[src/rtl/mac_operand_seq.sv]
// rtl/mac_operand_seq.sv - sequences packed attribute/coefficient vectors into MAC operand terms
module mac_operand_seq #(
    parameter int N_TERMS    = 3,
    parameter int ELEM_W     = 8,
    parameter int MAC_LAT    = 2,
    parameter int SIGNED_EXT = 0
) (
    input  logic                      CLK,
    input  logic                      RST,
    input  logic                      in_valid,
    output logic                      in_ready,
    input  logic [N_TERMS*ELEM_W-1:0] attr_vec,
    input  logic [N_TERMS*ELEM_W-1:0] coeff_vec,
    input  logic                      hold,
    output logic [15:0]               A,
    output logic [15:0]               B,
    output logic                      CE,
    output logic                      CARRYIN,
    output logic                      ACC_LOAD,
    output logic                      result_valid,
    output logic                      busy
);

    localparam int KW = (N_TERMS > 1) ? $clog2(N_TERMS) : 1;
    localparam logic [KW-1:0] LAST_K = KW'(N_TERMS - 1);
    localparam logic [2:0] LAST_D = 3'(MAC_LAT - 1);

    typedef enum logic [1:0] {
        IDLE  = 2'd0,
        ISSUE = 2'd1,
        DRAIN = 2'd2,
        DONE  = 2'd3
    } state_t;

    state_t state, state_d;

    logic [KW-1:0]               k_q, k_d, k_nx;
    logic [2:0]                  dcnt_q, dcnt_d;
    logic [N_TERMS*ELEM_W-1:0]   attr_q, attr_d;
    logic [N_TERMS*ELEM_W-1:0]   coeff_q, coeff_d;
    logic [15:0]                 a_q, a_d;
    logic [15:0]                 b_q, b_d;
    logic                        ce_q, ce_d;
    logic                        ld_q, ld_d;

    // Widen one element to the 16-bit MAC port, zero- or sign-filling the upper bits.
    function automatic logic [15:0] ext(input logic [ELEM_W-1:0] e);
        logic [15:0] r;
        r = '0;
        r[ELEM_W-1:0] = e;
        for (int i = ELEM_W; i < 16; i++) begin
            r[i] = (SIGNED_EXT != 0) ? e[ELEM_W-1] : 1'b0;
        end
        return r;
    endfunction

    // Select element idx from a packed vector.
    function automatic logic [ELEM_W-1:0] pick(input logic [N_TERMS*ELEM_W-1:0] v,
                                              input logic [KW-1:0] idx);
        return v[int'(idx)*ELEM_W +: ELEM_W];
    endfunction

    assign k_nx = k_q + KW'(1);

    // Next-state and next-operand logic; the operands are registered so each
    // term appears the cycle after the decision that selects it.
    always_comb begin
        state_d = state;
        k_d     = k_q;
        dcnt_d  = dcnt_q;
        attr_d  = attr_q;
        coeff_d = coeff_q;
        a_d     = a_q;
        b_d     = b_q;
        ce_d    = ce_q;
        ld_d    = ld_q;
        case (state)
            IDLE: begin
                a_d    = '0;
                b_d    = '0;
                ce_d   = 1'b0;
                ld_d   = 1'b0;
                dcnt_d = '0;
                k_d    = '0;
                if (in_valid) begin
                    attr_d  = attr_vec;
                    coeff_d = coeff_vec;
                    a_d     = ext(pick(attr_vec, '0));
                    b_d     = ext(pick(coeff_vec, '0));
                    ce_d    = 1'b1;
                    ld_d    = 1'b1;
                    state_d = ISSUE;
                end
            end
            ISSUE: begin
                // A held term stays on A/B untouched; only the gated CE tells
                // the MAC not to consume it.
                if (!hold) begin
                    if (k_q == LAST_K) begin
                        a_d    = '0;
                        b_d    = '0;
                        ld_d   = 1'b0;
                        dcnt_d = '0;
                        if (MAC_LAT == 0) begin
                            ce_d    = 1'b0;
                            state_d = DONE;
                        end else begin
                            ce_d    = 1'b1;
                            state_d = DRAIN;
                        end
                    end else begin
                        k_d  = k_nx;
                        a_d  = ext(pick(attr_q, k_nx));
                        b_d  = ext(pick(coeff_q, k_nx));
                        ce_d = 1'b1;
                        ld_d = 1'b0;
                    end
                end
            end
            DRAIN: begin
                // Zero operands keep the MAC clocked until its pipeline empties.
                if (!hold) begin
                    if (dcnt_q == LAST_D) begin
                        ce_d    = 1'b0;
                        state_d = DONE;
                    end else begin
                        dcnt_d = dcnt_q + 3'd1;
                    end
                end
            end
            DONE: begin
                a_d  = '0;
                b_d  = '0;
                ce_d = 1'b0;
                ld_d = 1'b0;
                if (!hold) begin
                    state_d = IDLE;
                end
            end
            default: begin
                state_d = IDLE;
            end
        endcase
    end

    // State, index, drain counter, latched vectors and operand registers.
    always_ff @(posedge CLK) begin
        if (RST) begin
            state   <= IDLE;
            k_q     <= '0;
            dcnt_q  <= '0;
            attr_q  <= '0;
            coeff_q <= '0;
            a_q     <= '0;
            b_q     <= '0;
            ce_q    <= 1'b0;
            ld_q    <= 1'b0;
        end else begin
            state   <= state_d;
            k_q     <= k_d;
            dcnt_q  <= dcnt_d;
            attr_q  <= attr_d;
            coeff_q <= coeff_d;
            a_q     <= a_d;
            b_q     <= b_d;
            ce_q    <= ce_d;
            ld_q    <= ld_d;
        end
    end

    assign A            = a_q;
    assign B            = b_q;
    assign ACC_LOAD     = ld_q;
    // A stall must stop the MAC in the same cycle, so CE is gated by hold directly.
    assign CE           = ce_q & ~hold;
    assign CARRYIN      = 1'b0;
    assign result_valid = (state == DONE);
    assign busy         = (state != IDLE);
    assign in_ready     = (state == IDLE) && !RST;

endmodule
[config.mk]
export PLATFORM = ihp-sg13g2
export DESIGN_NAME = mac_operand_seq
export DESIGN_NICKNAME = d
export VERILOG_FILES = /design/src/rtl/mac_operand_seq.sv
export SDC_FILE = /design/constraint.sdc
export NUM_CORES = 1
export LEC_CHECK = 0
export BUFFER_PORTS_ARGS = -buffer_cell sg13g2_buf_4
export CAP_MARGIN = 20
export CELL_PAD_IN_SITES_DETAIL_PLACEMENT = 1
export CELL_PAD_IN_SITES_GLOBAL_PLACEMENT = 1
export CORE_ASPECT_RATIO = 0.75
export CORE_MARGIN = 25
export CORE_UTILIZATION = 40
export DETAILED_ROUTE_END_ITERATION = 8
export PLACE_DENSITY = 0.85
export SLEW_MARGIN = 40
export SYNTH_ARGS = -nofsm -noshare
export SYNTH_HDL_FRONTEND = slang
export SYNTH_SLANG_ARGS = --single-unit
export TNS_END_PERCENT = 50
[constraint.sdc]
create_clock -name CLK -period 3 [get_ports CLK]
set_clock_uncertainty 0.05 [all_clocks]
set_input_delay 0.6 -clock CLK [delete_from_list [all_inputs] [get_ports CLK]]
set_output_delay 0.6 -clock CLK [all_outputs]
set_load 0.02 [all_outputs]
==> run summary, run 1 <==
status: finished with violations
failing checks: fanout limit
layout cell share with drive strength beyond 1: 0.150
count of cell types in the netlist: 28
CP max stage delay: 0.22 ns
HPWL after DPL: 14,100 um
largest net degree at the start of global routing: 17
hold_buf cts: 0
Finished Core Util: 0.556
first-pass GRT wire length: 27,500 um
DRC: 0
Core Footprint: 16,700 um^2
critical path class: reg -> out
pre-CTS WS: 1.04 ns
Well Taps: 0
io pins: 90
DRT Wirelength: 17,800 um
vias in the first global route: 3,886
largest cells by area after synthesis: dfrbpq_1 (51%), nand2_1 (12%), a21oi_1 (7.5%), a221oi_1 (6.8%), buf_1 (3.3%)
total global-route track usage: 0.0740
CP required: 2.35 ns
gpl congestion: 0.496
Pwr Total: 2770 uW
fin crit share: 0.577
design area: 9280 um^2
HP Class: reg -> reg
Starting Density: 0.420
Synth Cell Area: 7000 um^2
Final Hold Viols: 0
Startpoint Class: flop
DIE AREA: 33,400 um^2
Max Slew Vio Count: 0
post-DR wirelength/cell: 28.3 um
most frequent cells in the layout: nand2_1 (112), dfrbpq_1 (73), tiehi (73)
Area Growth Syn to Fin: 32.5%
Root Buffer: buf_8
average size of a mapped cell: 15.5 um^2
initial DRC count: 276
Worst Path Buf+Inv: 3
Core Rows: 29
placed cell area: 8490 um^2
initial antenna violation count: 0
synthesized instance count: 451
worst setup margin: 1.27 ns
Max VDD drop: 0.0118 V
Leakage: 0.453 uW
Yosys top cell by area: dfrbpq_1
final setup violation count: 0
cell at the slowest stage of the critical path: dfrbpq_1
reg-to-reg slack, setup: 1.32 ns
post-cts sizing count: 0
Yosys reg bits: 73
Chip Height: 165 um
CP top delay family: buffers and inverters
Port-buffer cells: 72
Synth Warn #: 1
antenna-violating nets left: 0
Synth top area share: 0.511
power density cells: 298 nW/um^2
clk buf depth: 2
# diodes: 0
max-fanout violation count: 1
most common cell after layout, fill and taps aside: nand2_1
latest clock arrival within the worst-skew pair: 0.30 ns
CTS tree: done
clock sinks: 73
crit-path cells: buf_1 > nor2_2 > inv_1 > nor2_1 > buf_4
cts bufs inserted: 17
crit path max fanout: 6
fmax: 0.578 GHz
# nets final: 675
via count: 3,531
accumulated negative setup slack: 0 ns
GR Overflow Total: 0
Least-Margin Pin Slew: 0.407 ns
Worst EP arrival: 1.08 ns
sequential share of the synthesized area: 0.511
die width: 203 um
Slew HR: 0.838
max_cap viols: 0
crit path capture type: output pin
post-CTS setup buffer count: 0
H-tree Lvls: 4
Period minus WS final: 1.73 ns
clock slew at reported path FFs: 0.03 ns
vias per cell: 5.62
RSZ-0062 raised after global routing: false
First-pass DRT Iterations: 4
[power by group]
part           internal (uW)  total [uW]  switching [uW]
registers               1380        1400            20.5
clock network            804        1140             340
logic                   91.5         221             129
[worst paths after layout]
path | from | endpoint | cells past startpoint
max | state[0] | in_ready | 5
min | coeff_q[19] | coeff_q[19] | 2
max reg2reg | state[0] | B[4] | 7
min reg2reg | coeff_q[19] | coeff_q[19] | 2
[worst reg2reg max path: stages, from the launching register on]
cell,delay [ns]
dfrbpq_1,0.23
buf_1,0.17
nand2_2,0.07
o21ai_1,0.34
buf_1,0.21
buf_1,0.21
a221oi_1,0.08
a221oi_1,0.17
[cells by family (layout without fill, tap and decap cells)]
logic type | after synthesis | count (layout) | share of synthesized area
AOI/OAI and AO/OA | 112 | 112 | 0.173
buffers and inverters | 81 | 170 | 0.0974
DFF | 73 | 73 | 0.511
muxes | 6 | 6 | 0.0155
other | 2 | 90 | 0.00207
and+or+nand+nor | 177 | 177 | 0.201
[synth_stat cells, drive strengths merged]
master	count
tielo	1
inv	28
nand2b	12
nor4	3
a21oi	58
or2	4
a22oi	4
o21ai	14
a21o	3
nand2	113
mux2	6
nor2b	7
buf	53
dfrbpq	73
and3	2
nor3	6
a221oi	33
nand3	12
tiehi	1
and2	5
nor2	13
[sequential cells by signal, indices dropped and copies added (netlist names)]
register / cells
dcnt_q: 3
B: 8
attr_q: 24
A: 8
k_q: 2
coeff_q: 24
ce_q: 1
ACC_LOAD: 1
state: 2
[routing by layer]
| layer | routed length, um | GRT usage | vias to the layer above |
|---|---|---|---|
| Metal2 | 9790 | 0.193 | 1626 |
| Metal5 | 32 | 0 | - |
| Metal3 | 7640 | 0.112 | 73 |
| Metal1 | - | - | 1830 |
| Metal4 | 326 | 0.000539 | 2 |
[final cells by class]
type / instances / area (um^2)
repair buffers: 118 / 1380
flip-flops and latches: 73 / 3580
inverters: 28 / 152
multi-input cells: 295 / 2730
clock inverters: 7 / 38.1
tie cells: 90 / 653
clock buffers: 17 / 749
fillers: 1155 / 7400
[stage by stage]
step / hold slack (ns) / cells
after detailed placement: 0.243 / 604
after floorplan: 0.222 / 539
after global routing: 0.261 / 628
after CTS: 0.251 / 628
final: 0.251 / 628
after global placement: 0.236 / 604
Note: power is estimated with default switching activity, not from simulation.
==> inputs of run 2 (changes only) <==
--- a/config.mk
+++ b/config.mk
@@ -5,6 +5,7 @@
 export SDC_FILE = /design/constraint.sdc
 export NUM_CORES = 1
 export LEC_CHECK = 0
+export ABC_AREA = 1
 export BUFFER_PORTS_ARGS = -buffer_cell sg13g2_buf_4
 export CAP_MARGIN = 20
 export CELL_PAD_IN_SITES_DETAIL_PLACEMENT = 1
@@ -13,7 +14,7 @@
 export CORE_MARGIN = 25
 export CORE_UTILIZATION = 40
 export DETAILED_ROUTE_END_ITERATION = 8
-export PLACE_DENSITY = 0.85
+export PLACE_DENSITY = 0.86
 export SLEW_MARGIN = 40
 export SYNTH_ARGS = -nofsm -noshare
 export SYNTH_HDL_FRONTEND = slang
==> constraint.sdc (replaced) <==
create_clock -name CLK -period 1.7 [get_ports CLK]
set_clock_uncertainty 0.05 [all_clocks]
set_input_delay 0.34 -clock CLK [delete_from_list [all_inputs] [get_ports CLK]]
set_output_delay 0.34 -clock CLK [all_outputs]
set_load 0.02 [all_outputs]
==> run summary, run 2 <==
Multi-input gate area: 2320 um^2 (was 2730 um^2)
Synth top area share: 0.539 (was 0.511)
accumulated negative setup slack: 0 ns (unchanged)
power density cells: 750 nW/um^2 (was 298 nW/um^2)
fin crit share: 0.850
RSZ-0062 raised after global routing: false (unchanged)
Startpoint Class: flop (unchanged)
largest cells by area after synthesis: dfrbpq_1 (54%), a21oi_1 (10%), o21ai_1 (9.6%), inv_1 (4.3%), nand2_1 (3.8%) (was dfrbpq_1 (51%), nand2_1 (12%), a21oi_1 (7.5%), a221oi_1 (6.8%), buf_1 (3.3%))
top cells by count, synth: a21oi_1 (75), dfrbpq_1 (73), o21ai_1 (70) (was nand2_1 (112), dfrbpq_1 (73), a21oi_1 (58))
Synth Cell Area: 6640 um^2 (was 7000 um^2)
Filler cells: 1,132 (was 1,155)
post-CTS setup buffer count: 0 (unchanged)
Slew HR: 0.920 (was 0.838)
critical path class: reg -> out (unchanged)
hold_buf cts: 0 (unchanged)
via count: 3,404 (was 3,531)
Final Hold Viols: 0 (unchanged)
FF-to-FF Start: state[1] (was state[0])
clock slew at reported path FFs: 0.03 ns (about the same)
vias in the first global route: 3,767 (was 3,886)
placed cells: 600 (was 604)
clock sinks: 73 (unchanged)
Least-Margin Pin Slew: 0.200 ns (was 0.407 ns)
Core Footprint: 16,300 um^2 (was 16,700 um^2)
post-DR wirelength/cell: 27.8 um (was 28.3 um)
final setup violation count: 0 (unchanged)
layout cell share with drive strength beyond 1: 0.170 (was 0.150)
total global-route track usage: 0.0741 (was 0.0740)
clk buf depth: 2 (unchanged)
top-count cell post-synth: a21oi_1 (was nand2_1)
Well Taps: 0 (unchanged)
cts bufs inserted: 17 (unchanged)
post-cts sizing count: 0 (unchanged)
hold_ws: 0.148 ns (was 0.251 ns)
count of cell types in the netlist: 21 (was 28)
pre-CTS WS: 0.377 ns (was 1.04 ns)
Port-buffer cells: 72 (unchanged)
DRT Wirelength: 17,300 um (was 17,800 um)
Leakage: 0.443 uW (was 0.453 uW)
gpl congestion: 0.524 (was 0.496)
flip-flop and latch area: 3580 um^2 (unchanged)
Max VDD drop: 0.0129 V (was 0.0118 V)
Max Slew Vio Count: 0 (unchanged)
First-pass DRT Iterations: 4 (unchanged)
largest net degree at the start of global routing: 17 (unchanged)
# nets final: 671 (was 675)
crit path capture type: output pin (unchanged)
die width: 199 um (was 203 um)
crit path launch: state[1] (was state[0])
worst setup margin: 0.255 ns (was 1.27 ns)
HP Class: in -> reg (was reg -> reg)
cells on worst reg2reg path: 7 (unchanged)
reg-to-reg slack, setup: 0.44 ns (was 1.32 ns)
initial DRC count: 138 (was 276)
crit path to: in_ready (unchanged)
average size of a mapped cell: 15.2 um^2 (was 15.5 um^2)
Area Growth Syn to Fin: 36.3% (was 32.5%)
first-pass GRT wire length: 26,600 um (was 27,500 um)
latest clock arrival within the worst-skew pair: 0.29 ns (was 0.30 ns)
CP required: 1.31 ns (was 2.35 ns)
DIE AREA: 32,100 um^2 (was 33,400 um^2)
crit path max fanout: 7 (was 6)
vias per cell: 5.46 (was 5.62)
Yosys top cell by area: dfrbpq_1 (unchanged)
H-tree Lvls: 4 (unchanged)
R2R Path End: A[4] (was B[4])
Root Buffer: buf_8 (unchanged)
Synth Warn #: 1 (unchanged)
DRC: 0 (unchanged)
GR Overflow Total: 0 (unchanged)
# diodes: 0 (unchanged)
fmax: 0.692 GHz
max_cap viols: 0 (unchanged)
top_reg_cell synth: dfrbpq_1 (unchanged)
most common cell after layout, fill and taps aside: a21oi_1 (was nand2_1)
count of non-filler cells in the finished layout: 624 (was 628)
failing checks: fanout limit (unchanged)
Worst EP arrival: 1.05 ns (was 1.08 ns)
most frequent cells in the layout: a21oi_1 (75), dfrbpq_1 (73), tiehi (73) (was nand2_1 (112), dfrbpq_1 (73), tiehi (73))
biggest regs: attr_q (24), coeff_q (24) (unchanged)
Chip Height: 162 um (was 165 um)
Core Rows: 29 (unchanged)
sequential share of the synthesized area: 0.539 (was 0.511)
Period minus WS final: 1.44 ns
max-fanout violation count: 1 (unchanged)
Yosys reg bits: 73 (unchanged)
status: finished with violations (unchanged)
synthesized instance count: 438 (was 451)
HPWL after DPL: 13,700 um (was 14,100 um)
initial antenna violation count: 0 (unchanged)
Starting Density: 0.408 (was 0.420)
io pins: 90 (unchanged)
CTS tree: done (unchanged)
antenna-violating nets left: 0 (unchanged)
[run 2: metal layers]
| metal | up-vias | routed length (um) | GRT usage |
|---|---|---|---|
| Metal5 | - | 17 | 0 |
| Metal4 | 2 | 175 | 0.000139 |
| Metal3 | 39 | 7700 | 0.121 |
| Metal2 | 1587 | 9450 | 0.181 |
| Metal1 | 1776 | - | - |
[run 2: kinds of logic (layout without fill, tap and decap cells)]
family,Yosys count,in the layout,synth area share
and+or+nand+nor,96,96,0.116
other,2,90,0.00219
AOI/OAI and AO/OA,167,167,0.234
buffers and inverters,100,198,0.109
DFF,73,73,0.539
[run 2: worst min-delay path by stage]
stage	from	to	slack, ns	cells after the start
floorplan	attr_q[17]	attr_q[17]	0.22	2
global placement	attr_q[17]	attr_q[17]	0.23	2
detailed placement	attr_q[17]	attr_q[17]	0.24	2
CTS	RST	dcnt_q[1]	0.14	2
global route	RST	dcnt_q[1]	0.14	2
finish	RST	dcnt_q[1]	0.15	2
[run 2: through the flow]
stage	utilization	total power [uW]	cell area, um^2
after detailed placement	0.508	4750	8270
after global routing	0.557	7110	9050
after floorplan	-	4080	7280
after CTS	0.557	6810	9050
after global placement	0.508	4670	8270
final	0.557	6790	9050
[run 2: final cells by class]
class | instances | share of cell area
Clock buffer | 17 | 0.0828
Sequential cell | 73 | 0.395
Multi-Input combinational cell | 263 | 0.257
Timing Repair Buffer | 115 | 0.150
Inverter | 59 | 0.0389
Clock inverter | 7 | 0.00421
Tie cell | 90 | 0.0721
[run 2: worst max-delay path, cell delays in order (launching register included)]
cell and delay (ns):
dfrbpq_1 0.26, nor2_1 0.18, inv_1 0.11, nor2_1 0.09, buf_4 0.12
[run 2: report_power, final]
group	internal, uW	switching (uW)	total, uW
combinational	600	1050	1650
sequential	2940	181	3120
clock	1420	603	2020
total	4960	1830	6790
